===== src/rtl/mem_arbiter.sv =====
// Two-port request arbiter in front of a single downstream memory port.
// One transaction outstanding at a time; fetch and mem requests are captured and issued in turn.
module mem_arbiter #(
  parameter int RR_EN = 1
) (
  input  logic        clk,
  input  logic        rstn,
  input  logic        fetch_request_enable,
  input  logic        freq_mode,
  input  logic [31:0] freq_addr,
  input  logic [31:0] freq_wdata,
  input  logic [3:0]  freq_wstrb,
  output logic        fetch_response_enable,
  output logic [31:0] fresp_data,
  input  logic        mem_request_enable,
  input  logic        mreq_mode,
  input  logic [31:0] mreq_addr,
  input  logic [31:0] mreq_wdata,
  input  logic [3:0]  mreq_wstrb,
  output logic        mem_response_enable,
  output logic [31:0] mresp_data,
  output logic        request_enable,
  output logic        req_mode,
  output logic [31:0] req_addr,
  output logic [31:0] req_wdata,
  output logic [3:0]  req_wstrb,
  input  logic        response_enable,
  input  logic [31:0] resp_data,
  output logic        busy
);

  typedef enum logic {IDLE = 1'b0, WAIT = 1'b1} state_t;

  typedef struct packed {
    logic        mode;
    logic [31:0] addr;
    logic [31:0] wdata;
    logic [3:0]  wstrb;
  } req_t;

  state_t      state_r, state_nx;
  logic        f_pend_r, f_pend_nx, m_pend_r, m_pend_nx;
  req_t        f_cap_r, f_cap_nx, m_cap_r, m_cap_nx, req_r, req_nx;
  logic        owner_mem_r, owner_mem_nx;
  logic        rr_mem_r, rr_mem_nx;
  logic        req_en_r, req_en_nx;
  logic        f_rsp_en_r, f_rsp_en_nx, m_rsp_en_r, m_rsp_en_nx;
  logic [31:0] f_rsp_r, f_rsp_nx, m_rsp_r, m_rsp_nx;
  logic        busy_r, busy_nx;
  logic        grant_mem_s, f_inflight_s, m_inflight_s;

  // Arbitration choice; the round-robin pointer only moves on contested grants.
  always_comb begin
    grant_mem_s = 1'b0;
    if (f_pend_r && m_pend_r) begin
      if (RR_EN != 0) begin
        grant_mem_s = ~rr_mem_r;
      end else begin
        grant_mem_s = 1'b1;
      end
    end else begin
      grant_mem_s = m_pend_r;
    end
  end

  assign f_inflight_s = (state_r == WAIT) && !owner_mem_r;
  assign m_inflight_s = (state_r == WAIT) &&  owner_mem_r;

  // Next-state, issue, response routing and request capture.
  always_comb begin
    state_nx     = state_r;
    f_pend_nx    = f_pend_r;
    m_pend_nx    = m_pend_r;
    f_cap_nx     = f_cap_r;
    m_cap_nx     = m_cap_r;
    req_nx       = req_r;
    owner_mem_nx = owner_mem_r;
    rr_mem_nx    = rr_mem_r;
    req_en_nx    = 1'b0;
    f_rsp_en_nx  = 1'b0;
    m_rsp_en_nx  = 1'b0;
    f_rsp_nx     = f_rsp_r;
    m_rsp_nx     = m_rsp_r;
    case (state_r)
      IDLE: begin
        if (f_pend_r || m_pend_r) begin
          req_en_nx    = 1'b1;
          state_nx     = WAIT;
          owner_mem_nx = grant_mem_s;
          if (f_pend_r && m_pend_r) begin
            rr_mem_nx = grant_mem_s;
          end else begin
            rr_mem_nx = rr_mem_r;
          end
          if (grant_mem_s) begin
            req_nx    = m_cap_r;
            m_pend_nx = 1'b0;
          end else begin
            req_nx    = f_cap_r;
            f_pend_nx = 1'b0;
          end
        end else begin
          state_nx = IDLE;
        end
      end
      WAIT: begin
        if (response_enable) begin
          state_nx = IDLE;
          if (owner_mem_r) begin
            m_rsp_nx    = resp_data;
            m_rsp_en_nx = 1'b1;
          end else begin
            f_rsp_nx    = resp_data;
            f_rsp_en_nx = 1'b1;
          end
        end else begin
          state_nx = WAIT;
        end
      end
      default: begin
        state_nx = IDLE;
      end
    endcase

    // A port that is pending or in flight ignores new pulses.
    if (fetch_request_enable && !f_pend_r && !f_inflight_s) begin
      f_pend_nx = 1'b1;
      f_cap_nx  = '{mode: freq_mode, addr: freq_addr, wdata: freq_wdata, wstrb: freq_wstrb};
    end else begin
      f_cap_nx = f_cap_r;
    end
    if (mem_request_enable && !m_pend_r && !m_inflight_s) begin
      m_pend_nx = 1'b1;
      m_cap_nx  = '{mode: mreq_mode, addr: mreq_addr, wdata: mreq_wdata, wstrb: mreq_wstrb};
    end else begin
      m_cap_nx = m_cap_r;
    end

    busy_nx = (state_nx == WAIT) || f_pend_nx || m_pend_nx;
  end

  // State and output registers.
  always_ff @(posedge clk or negedge rstn) begin
    if (!rstn) begin
      state_r     <= IDLE;
      f_pend_r    <= 1'b0;
      m_pend_r    <= 1'b0;
      f_cap_r     <= '0;
      m_cap_r     <= '0;
      req_r       <= '0;
      owner_mem_r <= 1'b0;
      rr_mem_r    <= 1'b0;
      req_en_r    <= 1'b0;
      f_rsp_en_r  <= 1'b0;
      m_rsp_en_r  <= 1'b0;
      f_rsp_r     <= 32'h0000_0000;
      m_rsp_r     <= 32'h0000_0000;
      busy_r      <= 1'b0;
    end else begin
      state_r     <= state_nx;
      f_pend_r    <= f_pend_nx;
      m_pend_r    <= m_pend_nx;
      f_cap_r     <= f_cap_nx;
      m_cap_r     <= m_cap_nx;
      req_r       <= req_nx;
      owner_mem_r <= owner_mem_nx;
      rr_mem_r    <= rr_mem_nx;
      req_en_r    <= req_en_nx;
      f_rsp_en_r  <= f_rsp_en_nx;
      m_rsp_en_r  <= m_rsp_en_nx;
      f_rsp_r     <= f_rsp_nx;
      m_rsp_r     <= m_rsp_nx;
      busy_r      <= busy_nx;
    end
  end

  assign request_enable        = req_en_r;
  assign req_mode              = req_r.mode;
  assign req_addr              = req_r.addr;
  assign req_wdata             = req_r.wdata;
  assign req_wstrb             = req_r.wstrb;
  assign fetch_response_enable = f_rsp_en_r;
  assign fresp_data            = f_rsp_r;
  assign mem_response_enable   = m_rsp_en_r;
  assign mresp_data            = m_rsp_r;
  assign busy                  = busy_r;

endmodule

===== config.mk =====
export PLATFORM = asap7
export DESIGN_NAME = mem_arbiter
export DESIGN_NICKNAME = d
export VERILOG_FILES = /design/src/rtl/mem_arbiter.sv
export SDC_FILE = /design/constraint.sdc
export NUM_CORES = 1
export LEC_CHECK = 0
export BUFFER_PORTS_ARGS = -buffer_cell BUFx2_ASAP7_75t_R
export CORE_ASPECT_RATIO = 2
export CORE_MARGIN = 1
export CORE_UTILIZATION = 40
export CORNER = TC
export DETAILED_ROUTE_END_ITERATION = 10
export PLACE_DENSITY = 0.71
export SYNTH_ARGS = -nofsm -noshare
export SYNTH_HDL_FRONTEND = slang
export SYNTH_SLANG_ARGS = --single-unit

===== constraint.sdc =====
# times in ps, capacitances in fF
create_clock -name clk -period 250 [get_ports clk]
set_input_delay 50 -clock clk [delete_from_list [all_inputs] [get_ports clk]]
set_output_delay 50 -clock clk [all_outputs]
set_load 1 [all_outputs]

### Word level (Yosys, flattened, before mapping)

Index checks and enable logic that the tools add are counted.
W data, S select, Z words.

* register bits after elaboration: 280
* bits of input ports: 175
* logic and storage cells: 65

* mux-type cells: 20
* reductions and logical operators: 19
* bitwise gates (word level): 3

Operator list (number)
* $mux W69: 1
* $mux W1: 18
* $reduce_and A3 Y1: 3
* $logic_and A1 B1 Y1: 7
* $logic_not A1 Y1: 5
* $logic_or A1 B1 Y1: 3
* $not A1 Y1: 3
* $pmux W1 S2: 1
* $reduce_and A2 Y1: 1

### Depth between registers and ports, before layout

Gate-level depths: netlist of run 1.

* word-level depth: 8
* gate-level depth with buffers: 7

### Worst setup path before layout of run 1

OpenSTA, ideal clock, no wires.

* path type: register to register
* from: register f_pend_r
* to: register req_r, in the netlist req_addr[21]
* arrival time: 199.5 ps
* setup time: 27.6 ps
* slack: 22.9 ps
* cell stages (with the launch flop): 8
* period minus slack after synthesis: 227.1 ps
* cells stage by stage: DFFASRHQNx1 BUFx6f NOR2x1 OR2x2 BUFx6f BUFx4f AND2x2 OAI22x1

* longest elaborated chain between the ends: 3

RTL lines
* from (decl): RTL line 42 `logic f_pend_r, f_pend_nx, m_pend_r, m_pend_nx;`
* from (signal assigned): RTL line 161 `f_pend_r <= f_pend_nx;`
* $logic_and A1 B1 Y1: RTL line 55 `if (f_pend_r && m_pend_r) begin`
* $mux W1: RTL line 55
* $mux W69: RTL line 95 `if (grant_mem_s) begin`
* to (signal assigned): RTL line 165 `req_r <= req_nx;`
* to (decl): RTL line 43 `req_t f_cap_r, f_cap_nx, m_cap_r, m_cap_nx, req_r, req_nx;`

Several ways; a longest one is shown, not always the timed one.
A chain may end at the register's enable or synchronous reset.

### Worst setup path in the final report of run 1

* from: register f_pend_r
* to: register req_r, in the netlist req_wdata[24]

Same word-level chain as after synthesis.

==> impl_metrics.json, run 1 <==
{
  "ys_types": 26,
  "grt_pass1_vias": 13100,
  "worstMarginPinSlew_ps": 144,
  "cellLeakagePower_nw": 161,
  "viasPerCell": 6.05,
  "hold_ws_ps": 4.71,
  "finalCritPeriodShare_pct": 98.3,
  "hold_viol": 0,
  "vias": 13500,
  "start_kind": "flip-flop",
  "place_congestion": 0.545,
  "gr-total-overflow": 0,
  "slew_headroom_pct": 54.8,
  "maxCapViolCount": 0,
  "area.growth.synth_to_final_pct": 36.5,
  "critPathMaxFanout": 32,
  "wirelength_um": 4370,
  "synthesis.area_um2": 182,
  "multiInputGateArea_um2": 60.0,
  "finalNetCount": 2183,
  "drv_slew": 0,
  "finalSetupViolations": 0,
  "clkTransAtPathRegs_ps": 19,
  "power_density_nw_per_um2": 28300,
  "crit_required_ps": 311,
  "fp.dieW_um": 17.1,
  "end_kind": "flip-flop",
  "drtIter0Drc": 309,
  "ys_seq_area_share_pct": 58.2,
  "regArea_um2": 106,
  "finalCriticalPeriod_ps": 246,
  "antennaDiodeCount": 0,
  "cp_slowest_stage_delay_ps": 74,
  "cts_tree": "done",
  "cpMaxStageDelayCell": "DFFASRHQNx1",
  "wl_per_cell_um": 1.95,
  "final_cell_mix": "BUFx2, DFFASRHQNx1, TIEHIx1, AO21x1, NOR2x1",
  "crit_buf_inv": 1,
  "drc": 0,
  "cts_sinks": 280,
  "port_buffers": 311,
  "avgSynthCellArea_um2": 0.161,
  "rows": 111,
  "wl_m2_um": 1520,
  "clk_latency_ps": 83,
  "grt_first_pass_wirelength_um": 6800,
  "wl_m3_um": 2270,
  "final_common_cell": "BUFx2",
  "antenna_left": 0,
  "fin_worst_skew_ps": 7.26,
  "synth-seq-cells": 280,
  "clk_path_buf_depth": 3,
  "dp.cells": 1935,
  "outcome": "complete, no violations",
  "rsz0062_at_grt": "yes",
  "path_delay_family": "simple AND/OR/NAND/NOR gates",
  "boundaryPins": 312,
  "clockRootBuffer": "BUFx8",
  "core_um2": 452,
  "die_height_um": 32.2,
  "synth_warnings": 1,
  "grt_max_degree": 71,
  "fill_cells": 2013,
  "m4_length_um": 458,
  "fmax_mhz": 4070,
  "layout-drive-gt1-share_pct": 38.4,
  "syn_inst": 1131,
  "cts_buffers": 15,
  "placed_cell_area_um2": 222,
  "grtUsageTotal_pct": 9.32,
  "start_util_pct": 40.4,
  "fp.dieArea_um2": 551,
  "utilization_pct": 55.1,
  "crit_path_cell_trace": "NOR2x1 -> OR2x2 -> BUFx6f -> AND2x2 -> OAI22x1",
  "ir_drop_mv": 9.47,
  "first_pass_iters": 4,
  "setup_tns_ps": 0,
  "dp_hpwl_um": 3090,
  "crit_arrival_ps": 307,
  "fin_area_um2": 249,
  "cts_max_level": 1,
  "worstSetupPathType": "flip-flop to flip-flop",
  "hp-class": "primary input to flip-flop",
  "finalNonFillerCells": 2237
}
==> worst reg2reg max path, delay by kind of cell (launching register included) <==
kind	cells	stage delay (ps)
and+or+nand+nor	3	109
DFF	1	74
buffers and inverters	1	27
AOI/OAI and AO/OA	1	14
==> flip-flops by register name, indices dropped and copies added (netlist names), 4 cells and up <==
register / flops
m_cap_r: 69
mresp_data: 32
f_cap_r: 69
req_addr: 32
req_wdata: 32
req_wstrb: 4
fresp_data: 32
==> metrics by stage <==
step	setup WS, ps	power, W
2_1_floorplan	22.9	0.00539
3_3_place_gp	5.51	0.00599
3_5_place_dp	0.112	0.00604
4_1_cts	1.96	0.00699
5_1_grt	-1.86	0.00729
6_report	4.21	0.00704
==> cells in the mapped netlist <==
master / number / area [um2]
BUFx3: 18 / 1.57
INVx3: 1 / 0.0729
XNOR2x2: 1 / 0.160
NOR2x1: 202 / 17.7
BUFx2: 15 / 1.09
BUFx12f: 12 / 3.15
AO22x1: 1 / 0.131
DFFASRHQNx1: 280 / 106
INVx4: 1 / 0.0875
TIEHIx1: 1 / 0.0437
OAI22x1: 69 / 10.1
OR3x1: 1 / 0.0875
OR2x2: 2 / 0.175
OA21x2: 3 / 0.306
INVx1: 141 / 6.17
OAI21x1: 5 / 0.583
BUFx6f: 21 / 3.06
OA211x2: 3 / 0.350
AO21x1: 259 / 22.7
AND3x1: 2 / 0.175
BUFx4f: 10 / 1.17
AND2x2: 69 / 6.04
AOI21x1: 1 / 0.117
AND4x1: 1 / 0.102
AO21x2: 11 / 1.12
AOI22x1: 1 / 0.146
==> final timing paths <==
check	cells after the start	to	start	slack (ps)
max	5	req_wdata[24]	f_pend_r	4
min	3	fresp_data[22]	resp_data[22]	5
max reg2reg	5	req_wdata[24]	f_pend_r	4
min reg2reg	1	req_wdata[25]	req_wdata[25]	57
max in group asynchronous	4	m_cap_r[46]	rstn	139
min in group asynchronous	3	req_addr[16]	rstn	12
==> cells by family (layout without fill, tap and decap cells) <==
group,Yosys count,count (layout),synth area share [%]
xor gates and xnor gates,1,1,0.0879
buffers and inverters,219,824,8.97
AOI/OAI and AO/OA,353,353,19.4
other,1,280,0.0240
DFF,280,280,58.2
and+or+nand+nor,277,277,13.3
==> report_power, final <==
part | switching, W | internal, W | total [W]
combinational | 0.00162 | 0.00176 | 0.00337
clock | 0.000448 | 0.000435 | 0.000883
sequential | 0.000495 | 0.00229 | 0.00278
==> final cells by class <==
type | count | share of cell area, %
flip-flops and latches | 280 | 42.6
multi-input cells | 631 | 24.1
repair buffers | 657 | 20.9
tie cells | 280 | 4.92
well taps | 222 | 2.60
inverters | 143 | 2.54
clock buffers | 20 | 2.04
clock inverters | 4 | 0.275
==> per-layer routing <==
metal	up-vias	GRT usage [%]	share of wire (%)
M4	105	2.47	10
M2	7434	20.7	35
M3	915	20.3	52
M1	5084	-	-
M6	0	0	0
M7	-	0	0
M5	0	1.87	2.8
==> timing repair <==
item | CTS | global route
hold buffers | 234 | 34
hold endpoints to repair | 269 | 35
setup buffers | 2 | 7
cloned | 0 | 1
setup endpoints to repair | 39 | 85
resized for setup | 0 | 5
pin swaps | 0 | 3
Note: power is estimated with default switching activity, not from simulation.
==> inputs of run 2 (changes only) <==
--- a/config.mk
+++ b/config.mk
@@ -5,6 +5,7 @@
 export SDC_FILE = /design/constraint.sdc
 export NUM_CORES = 1
 export LEC_CHECK = 0
+export ABC_AREA = 1
 export BUFFER_PORTS_ARGS = -buffer_cell BUFx2_ASAP7_75t_R
 export CORE_ASPECT_RATIO = 2
 export CORE_MARGIN = 1
@@ -12,6 +13,7 @@
 export CORNER = TC
 export DETAILED_ROUTE_END_ITERATION = 10
 export PLACE_DENSITY = 0.71
+export SKIP_LAST_GASP = 1
 export SYNTH_ARGS = -nofsm -noshare
 export SYNTH_HDL_FRONTEND = slang
 export SYNTH_SLANG_ARGS = --single-unit
==> impl_metrics.json, run 2 <==
{
  "outcome": "finished with violations",
  "cts_max_level": 1,
  "clkTransAtPathRegs_ps": 18,
  "first_pass_iters": 4,
  "start_util_pct": 40.4,
  "drc": 0,
  "crit_required_ps": 311,
  "gr-usage-m2_pct": 21.3,
  "clk_latency_ps": 84,
  "synth-compound-area-share_pct": 24.3,
  "ys_types": 21,
  "grt_first_pass_wirelength_um": 7470,
  "hold_viol": 0,
  "viasPerCell": 5.95,
  "fp.dieArea_um2": 596,
  "boundaryPins": 312,
  "synth_comb_area_leader": "compound AO/OA/AOI/OAI gates",
  "reg.largest.list": "f_cap_r x69, m_cap_r x69",
  "netlist_top_cells_area": "DFFASRHQNx1, OAI21x1, NAND2x1",
  "hp-class": "primary input to flip-flop",
  "place_congestion": 0.548,
  "finalCriticalPeriod_ps": 257,
  "gr-total-overflow": 0,
  "yosys_most_used_dff": "DFFASRHQNx1",
  "ir_drop_mv": 10.8,
  "utilization_pct": 55.2,
  "finalSetupViolations": 19,
  "fin_area_um2": 272,
  "antennaDiodeCount": 0,
  "synthesis.area_um2": 199,
  "grt_pass1_vias": 14300,
  "cts_sinks": 280,
  "dp_hpwl_um": 3350,
  "violations": "negative setup slack",
  "rows": 116,
  "syn_inst": 1348,
  "critPathMaxFanout": 34,
  "synth_warnings": 1,
  "synthTopCellsByCount": "OAI21x1, DFFASRHQNx1, INVx1",
  "worstSetupPathType": "flip-flop to flip-flop",
  "synth.most_common_cell": "OAI21x1",
  "synth_xor_xnor_area_share_pct": 0.0806,
  "multiInputGateArea_um2": 75.0,
  "final_common_cell": "BUFx2",
  "start_kind": "flip-flop",
  "synth-seq-cells": 280,
  "vias": 14700,
  "fmax_mhz": 3900,
  "setup_ws_ps": -6.60,
  "fill_cells": 2362,
  "placed_cell_area_um2": 243,
  "grt_use_m3_pct": 20.7,
  "fin_worst_skew_ps": 6.35,
  "finalCritPeriodShare_pct": 103,
  "wirelength_um": 4740,
  "port_buffers": 311,
  "ys_seq_area_share_pct": 53.4,
  "clk_path_buf_depth": 3,
  "core_um2": 492,
  "power_density_nw_per_um2": 26700,
  "worstMarginPinSlew_ps": 199,
  "slew_headroom_pct": 37.8,
  "top_usage_layer": "M2",
  "grt_max_degree": 72,
  "rsz0062_at_grt": "yes",
  "die_height_um": 33.5,
  "area.growth.synth_to_final_pct": 36.7,
  "drtIter0Drc": 151,
  "cellLeakagePower_nw": 181,
  "regArea_um2": 106,
  "clockRootBuffer": "BUFx8",
  "synthSimpleGateAreaFrac_pct": 12.8,
  "grt_use_m4_pct": 2.60,
  "synthAdderAreaFrac_pct": 0,
  "wl_per_cell_um": 1.93,
  "final_cell_mix": "BUFx2, OAI21x1, DFFASRHQNx1, TIEHIx1, INVx1",
  "yosysTopAreaCellShare_pct": 53.4,
  "cts_tree": "done",
  "grtUsageTotal_pct": 9.52,
  "end_kind": "flip-flop",
  "crit_arrival_ps": 317,
  "layout-drive-gt1-share_pct": 34.9,
  "finalNetCount": 2396,
  "fp.dieW_um": 17.8,
  "finalPower_w": 0.00725,
  "antenna_left": 0,
  "avgSynthCellArea_um2": 0.148,
  "cts_buffers": 15,
  "maxCapViolCount": 0,
  "yosysTopAreaCell": "DFFASRHQNx1",
  "hold_ws_ps": 3.04,
  "synth_async_sr_flop_share_pct": 100,
  "drv_slew": 0
}
[run 2: metal layers]
metal  routed length, um  part of all wire, %
M4                   489                   10
M3                  2430                   51
M5                   113                  2.4
M2                  1700                   36
M7                     0                    0
M6                     0                    0
[run 2: report_power, final]
group	total [W]	internal, W	switching, W
logic	0.00373	0.00155	0.00218
registers	0.00261	0.00226	0.000345
clock network	0.000914	0.000459	0.000455
[run 2: logic make-up (layout without fill, tap and decap cells)]
logic type,after synthesis,in the layout
AOI/OAI and AO/OA,415,415
buffers and inverters,363,965
and+or+nand+nor,288,288
DFF,280,280
other,1,280
xor gates and xnor gates,1,1
[run 2: area by class of cell]
class	instances	share of cell area (%)
Tap cell	232	2.49
Tie cell	280	4.50
Inverter	284	4.61
Sequential cell	280	39.0
Multi-Input combinational cell	704	27.6
Timing Repair Buffer	656	19.6
Clock buffer	21	1.98
Clock inverter	4	0.150
[run 2: worst max-delay path: stages, from the launching register on]
cell and delay [ps]:
DFFASRHQNx1 63, BUFx3 25, INVx2 9, AND3x1 40
BUFx24 37, NAND2x1 22, OAI21x1 11
[run 2: what timing repair did]
action	CTS	global route
setup buffers	0	12
hold endpoints to repair	241	14
hold buffers	259	14
endpoints found under the setup margin	0	66
resized for setup	0	39
[run 2: through the flow]
stage                     setup WS (ps)  instances  TNS [ps]
after floorplan                    4.34       1627         0
after detailed placement          -9.78       2150     -94.5
after CTS                          5.10       2434         0
final                             -6.60       2461     -58.8
after global routing              -9.97       2461      -252
after global placement             3.50       2150         0
[run 2: final timing paths]
path	start	end	cells past startpoint	slack, ps
worst max-delay path	state_r	fresp_data[5]	6	-7
worst min-delay path	mreq_wdata[22]	m_cap_r[26]	4	3
worst max register to register	state_r	fresp_data[5]	6	-7
worst min register to register	f_cap_r[8]	f_cap_r[8]	1	55
max in group asynchronous	rstn	f_cap_r[20]	3	151
min in group asynchronous	rstn	m_cap_r[67]	3	12
